<file path="src/rtl/nv_clk_gate_ctrl_multi.sv">
// Multi-channel power clock-gating controller: each channel gates its own branch of clk
// after an idle-hysteresis window and reports ready once its wake latency has elapsed.
module nv_clk_gate_ctrl_multi #(
  parameter int NUM_CH    = 4,
  parameter int HYST_W    = 8,
  parameter int WAKE_LAT  = 2,
  parameter bit BYPASS_CG = 1'b0
) (
  input  logic              clk,
  input  logic              reset_,
  input  logic              cfg_global_en,
  input  logic [HYST_W-1:0] cfg_hyst,
  input  logic [NUM_CH-1:0] cfg_force_on,
  input  logic [NUM_CH-1:0] ch_busy,
  input  logic [NUM_CH-1:0] ch_wake_req,
  output logic [NUM_CH-1:0] clk_gated,
  output logic [NUM_CH-1:0] ch_clk_en,
  output logic [NUM_CH-1:0] ch_ready,
  output logic [NUM_CH-1:0] sts_gated
);

  localparam int CNT_W = (HYST_W > 4) ? HYST_W : 4;
  localparam logic [CNT_W-1:0] WAKE_LOAD = CNT_W'(WAKE_LAT) - CNT_W'(1);

  typedef enum logic [1:0] {
    ST_RUN   = 2'd0,
    ST_HYST  = 2'd1,
    ST_GATED = 2'd2,
    ST_WAKE  = 2'd3
  } state_e;

  // Output triple {clk_en, ready, gated} as a pure function of the state being entered
  function automatic logic [2:0] decode_state(input state_e s);
    case (s)
      ST_RUN:   decode_state = 3'b110;
      ST_HYST:  decode_state = 3'b110;
      ST_GATED: decode_state = 3'b001;
      ST_WAKE:  decode_state = 3'b100;
      default:  decode_state = 3'b110;
    endcase
  endfunction

  logic [CNT_W-1:0] w_hyst_load;
  logic             w_hyst_zero;

  assign w_hyst_load = CNT_W'(cfg_hyst) - CNT_W'(1);
  assign w_hyst_zero = (cfg_hyst == '0);

  for (genvar g = 0; g < NUM_CH; g++) begin : g_ch
    state_e           r_state;
    logic [CNT_W-1:0] r_cnt;
    logic             r_clk_en;
    logic             r_ready;
    logic             r_gated;
    logic             w_idle;

    assign w_idle = ~ch_busy[g] & ~ch_wake_req[g] & ~cfg_force_on[g] & cfg_global_en;

    // Channel FSM; outputs are registered together with the state they decode
    always_ff @(posedge clk or negedge reset_) begin
      if (!reset_) begin
        r_state                        <= ST_RUN;
        r_cnt                          <= '0;
        {r_clk_en, r_ready, r_gated}   <= decode_state(ST_RUN);
      end else begin
        case (r_state)
          ST_RUN: begin
            if (!w_idle) begin
              r_state                      <= ST_RUN;
              {r_clk_en, r_ready, r_gated} <= decode_state(ST_RUN);
            end else if (w_hyst_zero) begin
              r_state                      <= ST_GATED;
              {r_clk_en, r_ready, r_gated} <= decode_state(ST_GATED);
            end else begin
              r_state                      <= ST_HYST;
              r_cnt                        <= w_hyst_load;
              {r_clk_en, r_ready, r_gated} <= decode_state(ST_HYST);
            end
          end
          ST_HYST: begin
            if (!w_idle) begin
              r_state                      <= ST_RUN;
              {r_clk_en, r_ready, r_gated} <= decode_state(ST_RUN);
            end else if (r_cnt == '0) begin
              r_state                      <= ST_GATED;
              {r_clk_en, r_ready, r_gated} <= decode_state(ST_GATED);
            end else begin
              r_cnt                        <= r_cnt - CNT_W'(1);
            end
          end
          ST_GATED: begin
            if (!w_idle) begin
              if (WAKE_LAT == 0) begin
                r_state                      <= ST_RUN;
                {r_clk_en, r_ready, r_gated} <= decode_state(ST_RUN);
              end else begin
                r_state                      <= ST_WAKE;
                r_cnt                        <= WAKE_LOAD;
                {r_clk_en, r_ready, r_gated} <= decode_state(ST_WAKE);
              end
            end else begin
              r_state                      <= ST_GATED;
            end
          end
          // Inputs are deliberately ignored here so a channel cannot re-gate mid-wake
          ST_WAKE: begin
            if (r_cnt == '0) begin
              r_state                      <= ST_RUN;
              {r_clk_en, r_ready, r_gated} <= decode_state(ST_RUN);
            end else begin
              r_cnt                        <= r_cnt - CNT_W'(1);
            end
          end
          default: begin
            r_state                      <= ST_RUN;
            r_cnt                        <= '0;
            {r_clk_en, r_ready, r_gated} <= decode_state(ST_RUN);
          end
        endcase
      end
    end

    assign ch_clk_en[g] = r_clk_en;
    assign ch_ready[g]  = r_ready;
    assign sts_gated[g] = r_gated;

    if (BYPASS_CG) begin : g_byp
      assign clk_gated[g] = clk;
    end else begin : g_icg
      logic r_en_lat;

      // ICG enable latch: transparent only while clk is low, so pulses are never truncated
      always_latch begin
        if (!clk) r_en_lat <= r_clk_en;
      end

      assign clk_gated[g] = clk & r_en_lat;
    end
  end

`ifndef SYNTHESIS
  nv_clk_gate_ctrl_multi_chk #(
    .NUM_CH   (NUM_CH),
    .WAKE_LAT (WAKE_LAT)
  ) u_chk (
    .clk          (clk),
    .reset_       (reset_),
    .cfg_force_on (cfg_force_on),
    .ch_busy      (ch_busy),
    .ch_wake_req  (ch_wake_req),
    .clk_gated    (clk_gated),
    .ch_ready     (ch_ready)
  );
`endif

endmodule

`ifndef SYNTHESIS
// Simulation-only checks for the gating controller; disabled by setting DISABLE_ASSERTS.
module nv_clk_gate_ctrl_multi_chk #(
  parameter int NUM_CH          = 4,
  parameter int WAKE_LAT        = 2,
  parameter bit DISABLE_ASSERTS = 1'b0
) (
  input logic              clk,
  input logic              reset_,
  input logic [NUM_CH-1:0] cfg_force_on,
  input logic [NUM_CH-1:0] ch_busy,
  input logic [NUM_CH-1:0] ch_wake_req,
  input logic [NUM_CH-1:0] clk_gated,
  input logic [NUM_CH-1:0] ch_ready
);

  localparam int STALL_MAX = WAKE_LAT + 1;

  logic [4:0] r_stall [NUM_CH];

  // Consecutive cycles each channel has been busy without a usable clock
  always_ff @(posedge clk or negedge reset_) begin
    if (!reset_) begin
      for (int i = 0; i < NUM_CH; i++) r_stall[i] <= 5'd0;
    end else begin
      for (int i = 0; i < NUM_CH; i++) begin
        if (ch_busy[i] && !ch_ready[i]) begin
          if (r_stall[i] != 5'd31) r_stall[i] <= r_stall[i] + 5'd1;
          else                     r_stall[i] <= r_stall[i];
        end else begin
          r_stall[i] <= 5'd0;
        end
      end
    end
  end

  // Sampled sanity checks outside reset
  always @(posedge clk) begin
    if (reset_ && !DISABLE_ASSERTS) begin
      a_gclk_known: assert (!$isunknown(clk_gated));
      a_in_known:   assert (!$isunknown({ch_busy, ch_wake_req, cfg_force_on}));
      for (int i = 0; i < NUM_CH; i++) begin
        assert (r_stall[i] <= 5'(STALL_MAX));
      end
    end
  end

endmodule
`endif

</file>
<file path="config.mk">
export PLATFORM = asap7
export DESIGN_NAME = nv_clk_gate_ctrl_multi
export DESIGN_NICKNAME = d
export VERILOG_FILES = /design/src/rtl/nv_clk_gate_ctrl_multi.sv
export SDC_FILE = /design/constraint.sdc
export NUM_CORES = 1
export LEC_CHECK = 0
export ABC_AREA = 1
export BUFFER_PORTS_ARGS = -buffer_cell BUFx2_ASAP7_75t_R
export CAP_MARGIN = 5
export CELL_PAD_IN_SITES_DETAIL_PLACEMENT = 0
export CELL_PAD_IN_SITES_GLOBAL_PLACEMENT = 1
export CORE_ASPECT_RATIO = 0.8
export CORE_MARGIN = 0.5
export CORE_UTILIZATION = 35
export CORNER = TC
export CTS_CLUSTER_DIAMETER = 50
export DETAILED_ROUTE_END_ITERATION = 7
export GPL_TIMING_DRIVEN = 0
export PLACE_DENSITY = 0.66
export SYNTH_ARGS = -nofsm -noshare
export SYNTH_HDL_FRONTEND = slang
export SYNTH_HIERARCHICAL = 1
export SYNTH_MINIMUM_KEEP_SIZE = 0
export SYNTH_SLANG_ARGS = --single-unit
</file>
<file path="constraint.sdc">
# times in ps, capacitances in fF
create_clock -name clk -period 350 [get_ports clk]
set_input_delay 70 -clock clk [delete_from_list [all_inputs] [get_ports clk]]
set_output_delay 70 -clock clk [all_outputs]
set_load 5 [all_outputs]
</file>
==> impl_results.md, run 1 <==
- Outcome: complete, but fails checks
- Violated checks: setup timing
- Post-route cell area: 73.6 um^2
- Clock latency on the worst-skew pair: 85 ps
- Leakage Power: 0.0509 uW
- Cell count after synthesis: 529
- Hold Startpoint: cfg_hyst[0]
- FP Rows: 44
- Drt initial violations: 110
- Final setup skew: 3.32 ps
- Area share of and/or/nand/nor cells after synthesis: 0.263
- GRT Overall Usage: 0.0800
- Placed insts: 706
- Chip Width: 16.2 um
- Routed vias/inst: 6.43
- Pwr dens: 16700 nW/um^2
- Max FO, Critical Path: 1
- Synthesized cell area: 64.6 um^2
- DRC Markers: 0
- Synth Warn #: 32
- P&R area growth vs syn: 14.0%
- Cell Area, Placed: 72.2 um^2
- Final wirelength: 1.31 mm
- Worst Hold Depth: 3
- GRT busiest layer: M2
- WL/cell: 1.83 um
- Clock-pin slew on the worst setup and hold paths: 31 ps
- WP data required: 280 ps
- TritonRoute pass-1 iters: 2
- GR Util M3: 0.146
- Ranking of synthesized cells by area: DFFASRHQNx1 31%, OAI21x1 20%, NAND2x1 10%
- Reg2Reg Setup Slack: 61 ps
- Synth area leader: DFFASRHQNx1
- Critical path origin: g_ch[3].g_icg.r_en_lat$_DLATCH_N_
- Worst Setup End Kind: primary output
- Via count: 4616
- Max Slew Vio Count: 0
- CTS tree: built
- Hold Fails Final Rpt: 0
- M4 capacity usage during global routing: 0.0251
- Most common cell after layout, fill and taps aside: OAI21x1
- Die Footprint: 213 um^2
- Num ports: 39
- Xor/xnor share of the synthesized area: 0.0199
- Synth top area share: 0.305
- Number of synthesized register bits: 56
- Max-cap check violation count: 0
- Starting Density: 0.360
- Final worst slack: -74.8 ps
- Post-place setup slack: 20.4 ps
- Final-report setup violation count: 8
- Die Height: 13.2 um
- Worst r2r dst: g_ch[3].r_cnt[5]$_DFFE_PN0P_
- Nets: 652
- Final core occ: 0.410
- Total global routing overflow: 0
- Global-route wire length before repair: 2.14 mm
- ANT cells: 0
- Filler-free cell count of the finished design: 718
- VDD IR max: 4020 uV
- DRT antenna net count: 0
- Worst hold path endpoint: g_ch[2].r_cnt[0]$_DFFE_PN0P_
- Crit path DAT: 355 ps
- Worst-margin pin slew: 267 ps
- Largest family of logic cells by synthesized area: compound AO/OA/AOI/OAI gates
- Cell depth of the worst flop-to-flop path: 6
- Port bufs: 38
- Adder-Cell Fraction of Synth Area: 0
- Fillers: 973
- Grt M2 use: 0.199
- Placer Congestion: 0.550
- Relative slew slack: 0.165
- Post-synthesis compound-gate area fraction: 0.314
- RSZ-0062 raised after global routing: yes
- Fraction of layout cells with a size suffix above 1: 0.208
- Synth unique cells: 22
- R2r startpoint: g_ch[3].r_cnt[1]$_DFFE_PN0P_
- Core area: 180 um^2
- Largest net degree at the start of global routing: 53
- Hold WC Path Type: primary input to register
- Syn Area/Cell: 0.122 um^2
- Setup crit start kind: latch
- Vias in the first global route: 4364
- Most frequent cells in the layout: 109 x OAI21x1, 92 x INVx1, 74 x NAND2x1
- Crit Path Category: latch to primary output
- HPWL after DPL: 955 um
-- cells in the mapped netlist --
library cell and count:
DFFASRHQNx1 52, OA21x2 15, AND2x2 22, XOR2x2 8, AO22x1 4, NOR2x1 51
INVx1 92, DLLx1 4, NOR2x2 7, NAND2x1 74, INVx2 2, AO21x1 7
AOI22x1 1, BUFx2 16, OAI21x1 109, OR3x1 3, NAND2x2 9, OR2x2 1
AOI21x1 41, TIEHIx1 1, NAND3x1 9, INVx3 1
-- registers in the layout, indices dropped and copies added (netlist names) --
register	count
g_ch.r_state	8
g_ch.r_gated	4
g_ch.r_cnt	32
g_ch.r_clk_en	4
g_ch.g_icg.r_en_lat	4
g_ch.r_ready	4
-- cell type report --
class / instances / area, um^2 / area share
clock buffer: 16 / 1.76 / 0.0240
tap: 88 / 2.57 / 0.0349
sequential: 56 / 20.6 / 0.280
tie: 52 / 2.27 / 0.0309
inverter: 95 / 4.21 / 0.0572
timing repair buffer: 34 / 2.48 / 0.0337
buffer: 16 / 1.17 / 0.0158
multi-input combinational: 361 / 38.6 / 0.524
-- kinds of logic after synthesis --
family	Yosys count
latches	4
XOR/XNOR	8
buffers and inverters	111
AO/OA/AOI/OAI	177
AND/OR/NAND/NOR	176
other	1
flip-flops	52
-- through the flow --
step	setup TNS (ps)	hold WS, ps	total power, uW
CTS	-305	26.7	1240
finish	-295	27.8	1230
floorplan	0	43.3	990
global placement	0	56.3	1080
detailed placement	0	56.7	1090
global route	-320	26.2	1300
-- worst max-delay path: stages (launching register included) --
cell and delay [ps]:
DLLx1 48, AND2x2 21, BUFx6f 19
-- worst max path at each step --
stage                              end  slack (ps)  cells past startpoint
after global routing      clk_gated[3]         -81                      2
after global placement    clk_gated[3]          20                      2
final                     clk_gated[3]         -75                      2
after floorplan           clk_gated[0]          38                      1
after CTS                 clk_gated[3]         -77                      2
after detailed placement  clk_gated[1]          20                      2
-- per-layer routing --
metal  vias up  share of wire  wire, um
M1        1816              -         -
M2        2576           0.45       585
M3         175           0.47       616
M4          49          0.059        78
M5           0          0.025        33
M6           0              0         0
M7           -              0         0
-- where the power goes --
part	internal, uW	switching (uW)	total [uW]
logic	241	461	703
registers	258	61.5	320
clock network	101	108	210
total	601	631	1230
-- what timing repair did --
item	CTS	global route
hold buffers	0	0
setup buffers	0	0
resized for setup	12	0
endpoints found under the setup margin	8	8
No activity file was read; power rests on OpenSTA's default activity.
==> run 2, diff against run 1 <==
--- a/config.mk
+++ b/config.mk
@@ -14,6 +14,7 @@
 export CORE_MARGIN = 0.5
 export CORE_UTILIZATION = 35
 export CORNER = TC
+export CTS_BUF_LIST = BUFx4_ASAP7_75t_R
 export CTS_CLUSTER_DIAMETER = 50
 export DETAILED_ROUTE_END_ITERATION = 7
 export GPL_TIMING_DRIVEN = 0
==> impl_results.md, run 2 (synthesis gave the netlist of run 1 again) <==
- Worst Hold Depth: 3
- Worst-margin pin slew: 268 ps
- FP Rows: 44
- Worst hold path endpoint: g_ch[2].r_cnt[0]$_DFFE_PN0P_
- Reg with most FFs: g_ch.r_cnt
- GRT Overall Usage: 0.0799
- WL/cell: 1.83 um
- Clock-pin slew on the worst setup and hold paths: 32 ps
- Final setup skew: 3.71 ps
- Placed insts: 706
- Global-route wire length before repair: 2.14 mm
- Routed vias/inst: 6.44
- Fraction of layout cells with a size suffix above 1: 0.208
- Reg2Reg Setup Slack: 59 ps
- Cell depth of the worst flop-to-flop path: 6
- Worst r2r dst: g_ch[3].r_cnt[5]$_DFFE_PN0P_
- Final worst slack: -74.7 ps
- Vias in the first global route: 4363
- Chip Width: 16.2 um
- Num ports: 39
- Die Footprint: 213 um^2
- Max reg flops: 32
- Filler-free cell count of the finished design: 718
- Max Slew Vio Count: 0
- WP data required: 280 ps
- Max-cap check violation count: 0
- Clock latency on the worst-skew pair: 85 ps
- Setup crit start kind: latch
- Largest net degree at the start of global routing: 53
- DRC Markers: 0
- Routed length on M3: 614 um
- Crit path DAT: 355 ps
- VDD IR max: 4030 uV
- Hold Startpoint: cfg_hyst[0]
- HPWL after DPL: 955 um
- Violated checks: setup timing
- Worst Setup End Kind: primary output
- Pwr dens: 16800 nW/um^2
- Port bufs: 38
- Tot Pwr: 1230 uW
- M4 WL post-DR: 80 um
- Hold WC Path Type: primary input to register
- RSZ-0062 raised after global routing: yes
- Final wirelength: 1.32 mm
- Via count: 4627
- Leakage Power: 0.0509 uW
- DRT antenna net count: 0
- Total global routing overflow: 0
- Core area: 180 um^2
- Final-report setup violation count: 8
- R2r startpoint: g_ch[3].r_cnt[1]$_DFFE_PN0P_
- ANT cells: 0
- CTS tree: built
- Most frequent cells in the layout: 109 x OAI21x1, 92 x INVx1, 74 x NAND2x1
- Die Height: 13.2 um
- Relative slew slack: 0.161
- Critical path origin: g_ch[3].g_icg.r_en_lat$_DLATCH_N_
- M2 wire length: 587 um
- P&R area growth vs syn: 14.0%
- Outcome: complete, but fails checks
- TritonRoute pass-1 iters: 2
- Most common cell after layout, fill and taps aside: OAI21x1
- Placer Congestion: 0.550
- Top flop regs: g_ch.r_cnt: 32 flops, g_ch.r_state: 8 flops
- Drt initial violations: 102
- Max FO, Critical Path: 1
- Hold Fails Final Rpt: 0
- Starting Density: 0.360
- Nets: 652
- Crit Path Category: latch to primary output
==> run 2: final cells by class <==
type,count,area (um^2)
plain buffers,16,1.17
multi-input cells,361,38.6
well taps,88,2.57
clock inverters,1,0.0583
fillers,970,106
tie cells,52,2.27
inverters,95,4.21
clock buffers,15,1.71
flip-flops and latches,56,20.6
repair buffers,34,2.48
==> run 2: how the worst max path moves through the flow <==
stage / endpoint / slack (ps)
after floorplan: clk_gated[0] / 38
after global placement: clk_gated[3] / 20
after detailed placement: clk_gated[1] / 20
after CTS: clk_gated[3] / -77
after global routing: clk_gated[3] / -81
final: clk_gated[3] / -75
==> run 2: through the flow <==
stage / cell area, um^2 / util / setup slack, ps / hold WS (ps) / TNS, ps
floorplan: 66.8 / - / 38.2 / 43.3 / 0
global placement: 72.2 / 0.402 / 20.4 / 56.3 / 0
detailed placement: 72.2 / 0.402 / 20.4 / 56.7 / 0
CTS: 73.6 / 0.410 / -77.2 / 26.7 / -305
global route: 73.6 / 0.410 / -80.5 / 26.2 / -319
finish: 73.6 / 0.410 / -74.7 / 27.4 / -296
==> run 2: power by group <==
part / switching (uW) / internal (uW)
sequential: 61.5 / 258
clock: 109 / 102
combinational: 462 / 241
total: 632 / 601
==> run 2: timing repair <==
action | in CTS | in global routing
hold buffers | 0 | 0
setup buffers | 0 | 0
setup endpoints to repair | 8 | 8
cloned | 0 | 0
gates resized for setup | 12 | 0
==> run 2: per-layer routing <==
metal  share of wire  global-route usage  up-vias
M1                 -                   -     1816
M2              0.45               0.199     2580
M3              0.47               0.146      184
M4             0.061              0.0251       47
M5             0.024              0.0209        0
M6                 0                   0        0
M7                 0                   0        -
==> run 2: worst max-delay path, cell delays in order (launching register included) <==
cell and delay [ps]:
DLLx1 48, AND2x2 21, BUFx6f 19
==> run 3, diff against run 2 <==
--- a/config.mk
+++ b/config.mk
@@ -19,6 +19,7 @@
 export DETAILED_ROUTE_END_ITERATION = 7
 export GPL_TIMING_DRIVEN = 0
 export PLACE_DENSITY = 0.66
+export SETUP_SLACK_MARGIN = 40.0
 export SYNTH_ARGS = -nofsm -noshare
 export SYNTH_HDL_FRONTEND = slang
 export SYNTH_HIERARCHICAL = 1
==> impl_results.md, run 3 (synthesis gave the netlist of run 1 again) <==
- Outcome: complete, but fails checks
- Violated checks: setup timing
- DRC Markers: 0
- Starting Density: 0.360
- Reg2Reg Setup Slack: 59 ps
- VDD IR max: 4630 uV
- CP max-delay cell: DLLx1
- WL/cell: 1.78 um
- Die Height: 13.2 um
- Clock power frac: 0.176
- Port bufs: 38
- Nets: 652
- CTS tree: built
- Total global routing overflow: 0
- HPWL after DPL: 951 um
- Clock-pin slew on the worst setup and hold paths: 32 ps
- Tot Pwr: 1240 uW
- WP data required: 280 ps
- RSZ-0062 raised after global routing: yes
- M4 WL post-DR: 71 um
- Cell-internal power: 604 uW
- Global-route wire length before repair: 2.13 mm
- DRT antenna net count: 0
- Post-route cell area: 73.8 um^2
- Most frequent cells in the layout: 109 x OAI21x1, 92 x INVx1, 74 x NAND2x1
- Num ports: 39
- M2 wire length: 569 um
- CP Cell Sequence: AND2x4 > BUFx6f
- Combinational share of power: 0.566
- Largest net degree at the start of global routing: 53
- Max Slew Vio Count: 0
- Max reg flops: 32
- Routed vias/inst: 6.32
- FP Rows: 44
- Vias in the first global route: 4421
- ANT cells: 0
- Final worst slack: -75.4 ps
- Largest stage delay on the critical path: 51 ps
- Net Switching: 633 uW
- Hold WC Path Type: primary input to asynchronous set/reset pin
- Drt initial violations: 80
- Switch share: 0.512
- Relative slew slack: 0.127
- Clock latency on the worst-skew pair: 85 ps
- Placed insts: 706
- Max FO, Critical Path: 1
- Final wirelength: 1.28 mm
- Crit path DAT: 355 ps
- Setup crit start kind: latch
- Final-report setup violation count: 8
- Hold Buf Count CTS: 0
- GRT Overall Usage: 0.0787
- Most common cell after layout, fill and taps aside: OAI21x1
- Max-cap check violation count: 0
- Top routing layer in use: M5
- Fraction of layout cells with a size suffix above 1: 0.208
- Leakage Power: 0.0511 uW
- Die Footprint: 213 um^2
- Cell Area, Placed: 72.4 um^2
- Via count: 4539
- Routed length on M3: 603 um
- Final setup skew: 4.82 ps
- Hold Fails Final Rpt: 0
- Top flop regs: g_ch.r_cnt: 32 flops, g_ch.r_state: 8 flops
- Sequential Power Share: 0.258
- Fillers: 973
- Post-place setup slack: 18.5 ps
- Worst Setup End Kind: primary output
- Core area: 180 um^2
- Reg with most FFs: g_ch.r_cnt
- TritonRoute pass-1 iters: 3
- Final core occ: 0.411
- P&R area growth vs syn: 14.2%
- Chip Width: 16.2 um
- Placer Congestion: 0.515
- Filler-free cell count of the finished design: 718
- Pwr dens: 16800 nW/um^2
- Crit Path Category: latch to primary output
- Worst-margin pin slew: 279 ps
-- run 3: timing repair --
action / in CTS / in global routing
gates resized for setup: 12 / 0
hold endpoints to repair: 0 / 0
setup endpoints to repair: 8 / 8
setup buffers: 0 / 0
pin swaps: 1 / 1
-- run 3: critical path, delay by kind of cell (launching register included) --
kind                   cells  cell delay (ps)
buffers and inverters      1               18
latches                    1               51
AND/OR/NAND/NOR            1               20
-- run 3: worst paths after layout --
| path | cells past startpoint | startpoint | end |
|---|---|---|---|
| worst min register to register | 1 | g_ch[2].r_ready$_DFFE_PN1P_ | g_ch[2].r_ready$_DFFE_PN1P_ |
| worst max register to register | 6 | g_ch[3].r_cnt[1]$_DFFE_PN0P_ | g_ch[3].r_cnt[3]$_DFFE_PN0P_ |
| min in group clk | 3 | cfg_hyst[0] | g_ch[0].r_cnt[0]$_DFFE_PN0P_ |
| max in group asynchronous | 1 | reset_ | g_ch[0].r_clk_en$_DFFE_PN1P_ |
| worst min-delay path | 1 | reset_ | g_ch[3].r_cnt[6]$_DFFE_PN0P_ |
| worst max-delay path | 2 | g_ch[3].g_icg.r_en_lat$_DLATCH_N_ | clk_gated[3] |
-- run 3: power by group through the flow --
stage / Sequential [uW] / Clock (uW) / Combinational [uW]
floorplan: 319 / 53.4 / 630
global placement: 325 / 67.7 / 699
detailed placement: 325 / 67.7 / 707
CTS: 319 / 223 / 707
global route: 324 / 232 / 747
finish: 319 / 218 / 701
-- run 3: routing by layer --
metal	up-vias	track usage
M6	0	0
M1	1816	-
M5	0	0.0194
M4	49	0.0248
M7	-	0
M3	143	0.146
M2	2531	0.194
-- run 3: cell type report --
| cell class | count | area, um^2 | share of cell area |
|---|---|---|---|
| Clock buffer | 13 | 1.50 | 0.0204 |
| Tap cell | 88 | 2.57 | 0.0348 |
| Sequential cell | 56 | 20.6 | 0.279 |
| Clock inverter | 3 | 0.190 | 0.00257 |
| Inverter | 95 | 4.21 | 0.0571 |
| Tie cell | 52 | 2.27 | 0.0308 |
| Timing Repair Buffer | 34 | 2.48 | 0.0336 |
| Buffer | 16 | 1.17 | 0.0158 |
| Multi-Input combinational cell | 361 | 38.8 | 0.526 |
-- run 3: metrics by stage --
step / hold WS (ps) / TNS [ps]
2_1_floorplan: 43.3 / 0
3_3_place_gp: 56.2 / 0
3_5_place_dp: 56.9 / 0
4_1_cts: 26.1 / -309
5_1_grt: 26.6 / -322
6_report: 22.2 / -297
